## src/rtl/onehot_decoder_stream.sv

```systemverilog
// Registered binary-to-one-hot decoder on a valid/ready stream.
// A main/skid register pair gives full throughput with a flop-driven I_ready.
module onehot_decoder_stream #(
    parameter int N  = 4,
    parameter int IW = 2
) (
    input  logic          CLK,
    input  logic          RESET,
    input  logic [IW-1:0] I,
    input  logic          I_valid,
    output logic          I_ready,
    output logic [N-1:0]  O,
    output logic          O_err,
    output logic          O_valid,
    input  logic          O_ready,
    output logic          ERR,
    input  logic          CLEAR
);

    typedef enum logic [1:0] {
        EMPTY = 2'b00,
        ONE   = 2'b01,
        FULL  = 2'b10
    } state_t;

    state_t state, state_n;

    logic         ready_q;
    logic         err_q;
    logic [N-1:0] main_o, skid_o;
    logic         main_err, skid_err;

    logic [N-1:0] dec;
    logic         dec_err;
    logic         acc;
    logic         ld_main_in, ld_main_skid, ld_skid, drain;

    // An index with no matching output bit is exactly the out-of-range case.
    always_comb begin
        dec = '0;
        for (int k = 0; k < N; k++) begin
            if (I == IW'(k)) dec[k] = 1'b1;
        end
        dec_err = ~|dec;
    end

    assign acc = I_valid & ready_q;

    always_comb begin
        state_n      = state;
        ld_main_in   = 1'b0;
        ld_main_skid = 1'b0;
        ld_skid      = 1'b0;
        drain        = 1'b0;
        unique case (state)
            EMPTY: begin
                if (acc) begin
                    state_n    = ONE;
                    ld_main_in = 1'b1;
                end
            end
            ONE: begin
                if (acc && O_ready) begin
                    ld_main_in = 1'b1;
                end else if (acc) begin
                    state_n = FULL;
                    ld_skid = 1'b1;
                end else if (O_ready) begin
                    state_n = EMPTY;
                    drain   = 1'b1;
                end
            end
            FULL: begin
                if (O_ready) begin
                    state_n      = ONE;
                    ld_main_skid = 1'b1;
                end
            end
            default: state_n = EMPTY;
        endcase
    end

    always_ff @(posedge CLK) begin
        if (RESET) begin
            state   <= EMPTY;
            ready_q <= 1'b1;
        end else begin
            state   <= state_n;
            ready_q <= (state_n != FULL);
        end
    end

    // Main is zeroed on drain so O reads all zeros while O_valid is low.
    always_ff @(posedge CLK) begin
        if (RESET) begin
            main_o   <= '0;
            main_err <= 1'b0;
            skid_o   <= '0;
            skid_err <= 1'b0;
        end else begin
            if (ld_main_in) begin
                main_o   <= dec;
                main_err <= dec_err;
            end else if (ld_main_skid) begin
                main_o   <= skid_o;
                main_err <= skid_err;
            end else if (drain) begin
                main_o   <= '0;
                main_err <= 1'b0;
            end
            if (ld_skid) begin
                skid_o   <= dec;
                skid_err <= dec_err;
            end else if (ld_main_skid) begin
                skid_o   <= '0;
                skid_err <= 1'b0;
            end
        end
    end

    // Setting takes priority over CLEAR in the same cycle.
    always_ff @(posedge CLK) begin
        if (RESET) begin
            err_q <= 1'b0;
        end else if (acc && dec_err) begin
            err_q <= 1'b1;
        end else if (CLEAR) begin
            err_q <= 1'b0;
        end
    end

    assign I_ready = ready_q;
    assign O       = main_o;
    assign O_err   = main_err;
    assign O_valid = (state != EMPTY);
    assign ERR     = err_q;

endmodule

```

## config.mk

```make
export PLATFORM = ihp-sg13g2
export DESIGN_NAME = onehot_decoder_stream
export DESIGN_NICKNAME = d
export VERILOG_FILES = /design/src/rtl/onehot_decoder_stream.sv
export SDC_FILE = /design/constraint.sdc
export NUM_CORES = 1
export LEC_CHECK = 0
export BUFFER_PORTS_ARGS = -buffer_cell sg13g2_buf_2
export CAP_MARGIN = 40
export CORE_AREA = 30 30 93 96
export CTS_BUF_LIST = sg13g2_buf_2
export CTS_CLUSTER_DIAMETER = 100
export DETAILED_ROUTE_END_ITERATION = 10
export DIE_AREA = 0 0 123 126
export SLEW_MARGIN = 40
export SYNTH_ARGS = -nofsm -noshare
export SYNTH_HDL_FRONTEND = slang
export SYNTH_SLANG_ARGS = --single-unit
```

## constraint.sdc

```tcl
create_clock -name CLK -period 1.25 [get_ports CLK]
set_clock_uncertainty 0.1 [all_clocks]
set_input_delay 0.0625 -clock CLK [delete_from_list [all_inputs] [get_ports CLK]]
set_output_delay 0.0625 -clock CLK [all_outputs]
set_load 0.005 [all_outputs]
```

### Word-level counts from Yosys, hierarchy flattened

Cells that the tools add are included.

* bitwise operators: 1
* order comparisons: 0
* div/mod/pow operators: 0
* shifts and indexed selects: 0
* reduce and logical (&&, ||, !) cells: 10
* eq/ne operators: 6
* mux-type cells: 32
* $add $sub $neg: 0
* multiply operators: 0

Operators by type and width (number)
* 1-bit 2-to-1 mux: 20
* 4-bit 2-to-1 mux: 5
* 2-bit 2-to-1 mux: 5
* 2-bit equality test, second input constant: 3
* 2-bit one-hot mux with 3 select lines: 1
* 2-bit nonzero test: 3
* 2-bit by 1-bit equality test with 1-bit output, second input constant: 2
* 2-bit logical NOT: 2
* 4-bit OR reduction: 1
* 3-bit nonzero test: 1
* 1-bit logical AND: 2
* 2-bit inequality test, second input constant: 1
* 1-bit one-hot mux with 2 select lines: 1
* 1-bit AND: 1
* 1-bit logical NOT: 1

* logic and storage cells: 56
* memories: 0
* bits of input ports: 7
* register bits after elaboration: 14
* memory bits (read-only): 0
* RAM bits: 0
* output and inout port bits: 8
* latch bits: 0

### Depth between registers and ports, before layout

Gate-level depths: netlist (run 1).

* depth after elaboration: 7
* mapped depth: 5
* depth with buffers taken out: 4

### Least setup slack after synthesis (run 1)

Ideal clock, no wire load.

* kind: register to register
* start: register state[1]
* end: register state[1]
* stages on the path, launching flop included: 5
* setup time: 0.124 ns
* period minus slack after synthesis: 0.954 ns
* data arrival time: 0.729 ns
* data required time: 1.026 ns
* setup slack: 0.296 ns
* buffers on the path: 0
* cell sequence: dfrbpq_1 -> nand3b_1 -> or2_2 -> o21ai_1 -> nor2b_1

* cells in the longest elaborated chain, start to end: 4
* elaborated cells between the ends (all ways): 9
* classes of those cells: 2 x eq/ne; 6 x mux; 1 x reduce/logical

RTL lines
* start: declaration: RTL line 26 `state_t state, state_n;`
* start signal: assignment: RTL line 88 `state <= state_n;`
* 2-bit 2-to-1 mux: RTL line 68 `end else if (O_ready) begin`
* 2-bit 2-to-1 mux: RTL line 65 `end else if (acc) begin`
* 2-bit 2-to-1 mux: RTL line 63 `if (acc && O_ready) begin`
* 2-bit one-hot mux with 3 select lines (*): RTL line 55 `unique case (state)`

Every way passes the cells marked *; elsewhere a longest branch is shown, timed or not.
A chain may end at the register's enable or synchronous reset.

### Worst setup path after layout (run 1)

Ends and elaborated chain as after synthesis.

==> results.cfg, run 1 <==
[cells_and_area]
num_antenna_cells = 0
drive_gt1_frac = 0.1700
area_growth_pct = 17.36
final_area_mm2 = 0.001337
nFillCells = 276
layout.nets = 108

[grt]
grt_usage = 0.01914
grt_max_degree = 9
overflow = 0
grt_pass1_vias = 521
grt_antenna_before_repair = 0
grt_pass1_wl_um = 3189

[logic_synthesis]
synth_xor_area_frac = 0.01274
synthesis.area_mm2 = 0.001139
syn_avg_cell_area_um2 = 15.19
synth_comb_area_leader = simple AND/OR/NAND/NOR gates
yosysTopAreaCell = dfrbpq_1
synthMuxAreaShare = 0
ys_seq_area_frac = 0.4730
synth-seq-cells = 11
synth_cells = 75
synth_area_leaders = dfrbpq_1 (47%), nand2b_1 (5.6%), a221oi_1 (5.1%)
synth-simple-area-share = 0.2803
netlist.area_leader.share = 0.4730
ys_types = 21
synth-warning-count = 1
synth_compound_area_frac = 0.1576

[timing]
fin_ws_ns = 0.1667
drv_fanout = 0
period_needed_ns = 1.083
hold_viol_final = 0
fin_setup_tns_ns = 0
rsz0062_at_grt = no
fin_crit_sh = 0.8666
slew_headroom = 0.9251
timing.fmax_mhz = 923.1
slew_viol_final = 0
worst_pin_slew_ns = 0.1878
finalSetupViolations = 0

[min_path]
whs_endpoint = skid_o[3]
holdPathStages = 3
hp-start = I[1]
min-delay-path-class = input pin to register

[placement]
io_buffers = 11
dp_slack_ns = 0.1868
dpl_cell_area_mm2 = 0.001288
gp_congestion = 0.4728
dpl.hpwl_um = 1681

[detailed_routing]
dr.pass1.iters = 4
drt_iter0_drc = 51
post_drt_wl_per_cell_um = 20.33
drt-total-wl_um = 2033
drc_errors = 0
num_vias = 530
vias_per_cell = 5.300
antenna_left = 0

[worst_setup_path]
cpPeakStageDelay_ns = 0.25
path_class = register to register
crit_fanout = 7
rr_startpoint = state[1]
crit_path_end_kind = register
rr_endpoint = state[1]
cp_cell_sequence = nand3b_1 -> or2_2 -> o21ai_1 -> nor2b_1
r2r_slack_ns = 0.17
slowest_stage = dfrbpq_1
cp.arrival_ns = 1.03
crit_required_ns = 1.20
critPathLaunchType = register
r2r_cells = 4

[pwr]
p_leak_uw = 0.1694
p_per_area_mw_per_mm2 = 534.0
irDropWorstVdd_v = 0.001745

[cts]
cts_tree = built
cts.sinks = 11
clockBufferDepth = 2
clkTransAtPathRegs_ns = 0.06
numCtsBuffers = 3
post_cts.repair.setup_buffers = 0
cts_max_level = 1
cts-root-buf = buf_2
clk_latency_ns = 0.17

[floorplanning]
io_pins = 15
die_area_mm2 = 0.01550
taps = 0
fp.dieH_um = 126
coreArea_mm2 = 0.004010
start_util = 0.2842
rows = 17
fp.dieW_um = 123

[run]
drv_cap = 0

[outcome]
status = finished clean
## cells in the final DEF (no fill, tap or decap), types with 2 or more instances in the layout
master    instances
buf_2            14
dfrbpq_1         11
tiehi            11
nand2_1           8
nand2b_1          7
inv_1             6
o21ai_1           6
nand3_1           6
a21oi_1           5
nor2b_1           4
a221oi_1          4
nor2_1            3
nand3b_1          3
a22oi_1           2
tielo             2
buf_1             2
## cell families after synthesis
kind of cell,count (synthesis)
and+or+nand+nor,35
AOI/OAI and AO/OA,17
other,2
DFF,11
buffers and inverters,9
xor gates and xnor gates,1
## what timing repair did
| action | in CTS | in global routing |
|---|---|---|
| hold endpoints to repair | 3 | 0 |
| hold buffers | 1 | 0 |
| resized for setup | 0 | 0 |
## registers in the layout (all words and copies together) (netlist names)
signal / cells
I_ready: 1
O: 4
state: 2
skid_o: 4
## cell type report
cell class | count | area (um2) | share of cell area
clock buffers | 3 | 27.22 | 0.02035
clock inverters | 1 | 5.443 | 0.004071
inverters | 5 | 27.22 | 0.02035
multi-input cells | 53 | 513.5 | 0.3840
flip-flops and latches | 11 | 538.9 | 0.4030
tie cells | 13 | 94.35 | 0.07056
repair buffers | 14 | 130.6 | 0.09769
## worst max-delay path, delay by kind of cell (launching register included)
kind / cells / cell delay, ns
simple gates: 3 / 0.54
flops: 1 / 0.25
compound gates: 1 / 0.07
## per-stage QoR
step                hold slack (ns)  cells  power, uW  utilization
finish                      0.01000    100      714.1       0.3335
detailed placement           0.1094     95      598.8       0.3213
floorplan                   0.05925     86      569.3            -
global placement             0.1041     95      596.5       0.3213
global route               0.002948    100      749.8       0.3335
CTS                       0.0009994    100      723.3       0.3335
## routing by layer
layer   up-vias  GRT usage  routed length [um]  share of wire
Metal1      297          -                   -              -
Metal2      219    0.05258                1128           0.55
Metal3       14    0.02724                 864           0.42
Metal4        0          0                  39          0.019
Metal5        -          0                   0              0
## power by group
part | switching, uW | internal, uW
clock | 72.3 | 50.3
sequential | 8.50 | 493
combinational | 47.4 | 42.4
total | 128 | 586
## cells in the mapped netlist, drive strengths merged
cell type,instances
nand3,6
nand3b,3
nand2b,8
nor2b,5
and2,1
dfrbpq,11
or2,1
buf,4
nor2,3
nand2,8
tiehi,1
a21oi,5
tielo,1
o21ai,6
a22oi,2
inv,5
xor2,1
a221oi,4
## worst max-delay path by stage
stage          startpoint         to  slack, ns  cells after the start
5_1_grt          state[1]  skid_o[3]       0.09                      4
3_3_place_gp     state[1]   state[1]       0.22                      4
3_5_place_dp     state[1]   state[1]       0.19                      4
2_1_floorplan    state[1]   state[1]       0.30                      4
6_report         state[1]   state[1]       0.17                      4
4_1_cts          state[1]   state[1]       0.16                      4
Power figures use the tool's default switching activity.
==> run 2, diff against run 1 <==
==> constraint.sdc (replaced) <==
create_clock -name CLK -period 1.25 [get_ports CLK]
set_clock_uncertainty 0.1 [all_clocks]
set_input_delay 0.1875 -clock CLK [delete_from_list [all_inputs] [get_ports CLK]]
set_output_delay 0.1875 -clock CLK [all_outputs]
set_load 0.005 [all_outputs]
==> run 2 against run 1 <==
Critical path depth unchanged. Largest power group unchanged. Die area unchanged. Sequential share of layout area increased by 0.50 points. Clock power about the same. Utilization decreased by 0.41 points. Maximum frequency decreased by 0.76%. Hold slack improved by 0.033 ns.
==> results.cfg, run 2 (synthesized netlist as in run 1, its figures left out) <==
[outcome]
status = finished clean

[timing]
rsz0062_at_grt = no
timing.fmax_mhz = 916.1
slew_viol_final = 0
holdWs_ns = 0.04302
fin_setup_tns_ns = 0
worst_pin_slew_ns = 0.2041
fin_ws_ns = 0.1584
slew_headroom = 0.9186
fin_crit_sh = 0.8733
finalSetupViolations = 0
hold_viol_final = 0
drv_fanout = 0
period_needed_ns = 1.092

[detailed_routing]
drt_iter0_drc = 32
num_vias = 529
wl_metal2_um = 1280
wl_metal4_um = 7
drt-total-wl_um = 2186
antenna_left = 0
metal3_length_um = 899
vias_per_cell = 5.343
dr.max_layer_used = Metal4
post_drt_wl_per_cell_um = 22.08
dr.pass1.iters = 3
drc_errors = 0

[cells_and_area]
final_area_mm2 = 0.001321
nFillCells = 278
final-seq-area_um2 = 538.9
final_common_cell = buf_2
multi_input_area_um2 = 513.5
layout.nets = 107
final_cell_mix = buf_2 (14), dfrbpq_1 (11), tiehi (11)
num_antenna_cells = 0
drive_gt1_frac = 0.1717
fin_cells = 99
area_growth_pct = 15.92

[worst_setup_path]
cp_cell_sequence = nand3b_1 -> nor2_1 -> nand3_1 -> a21oi_1
crit_path_end_kind = register
critPathLaunchType = register
crit_required_ns = 1.19
slowest_stage = dfrbpq_1
cpPeakStageDelay_ns = 0.26
path_class = register to register
cp.arrival_ns = 1.03
crit_fanout = 7

[cts]
cts_hold_buf = 0
post_cts.repair.setup_buffers = 0
cts.sinks = 11
clk_latency_ns = 0.17
numCtsBuffers = 3
cts_resized = 0
clkTransAtPathRegs_ns = 0.07
cts_tree = built
cts-root-buf = buf_2
clockBufferDepth = 2
cts_max_level = 1

[pwr]
p_per_area_mw_per_mm2 = 542.9
p_leak_uw = 0.1690
irDropWorstVdd_v = 0.002703

[floorplanning]
start_util = 0.2842
fp.dieH_um = 126
die_area_mm2 = 0.01550
rows = 17
taps = 0
fp.dieW_um = 123
coreArea_mm2 = 0.004010
io_pins = 15

[grt]
grt_pass1_vias = 536
grt_max_degree = 9
grt_antenna_before_repair = 0
grt_usage = 0.02062
overflow = 0
grt_pass1_wl_um = 3484

[placement]
gp_congestion = 0.4729
dp_slack_ns = 0.1954
io_buffers = 11
dpl_cell_area_mm2 = 0.001288
dpl.hpwl_um = 1813
placedCellCount = 95

[run]
drv_cap = 0

[min_path]
min-delay-path-class = input pin to register
[run 2: cell types whose count changed in the layout (fill, tap and decap cells not counted), sizes merged]
cell | before | now
dlygate4sd3 | 1 | 0
[run 2: worst max-delay path, delay by kind of cell, from the launching register on]
| kind | cells | cell delay, ns |
|---|---|---|
| DFF | 1 | 0.26 |
| AOI/OAI and AO/OA | 1 | 0.08 |
| and+or+nand+nor | 3 | 0.53 |
[run 2: final timing paths]
check	from	to	slack, ns	depth (start not counted)
worst min register to register	O[2]	O[2]	0.21	2
worst max register to register	state[1]	skid_o[3]	0.16	4
worst max-delay path	state[1]	skid_o[3]	0.16	4
worst min-delay path	RESET	state[1]	0.04	2
[run 2: area by class of cell]
class | count | area share
Sequential cell | 11 | 0.4080
Multi-Input combinational cell | 53 | 0.3887
Timing Repair Buffer | 13 | 0.08654
Tie cell | 13 | 0.07143
Clock buffer | 3 | 0.02060
Inverter | 5 | 0.02060
Clock inverter | 1 | 0.004121
[run 2: report_power, final]
part / internal (uW) / switching, uW / total [uW]
logic: 40.8 / 49.2 / 90.0
registers: 492 / 8.45 / 501
clock network: 50.5 / 75.7 / 126
total: 584 / 133 / 717
[run 2: metal layers]
layer   vias to the layer above  GRT usage
Metal5                        -          0
Metal4                        0          0
Metal3                        2    0.02792
Metal2                      232    0.05856
Metal1                      295          -
[run 2: per-stage QoR]
stage / utilization / power (uW)
floorplan: - / 569.3
global placement: 0.3213 / 596.5
detailed placement: 0.3213 / 600.3
CTS: 0.3294 / 724.1
global route: 0.3294 / 749.6
finish: 0.3294 / 717.1
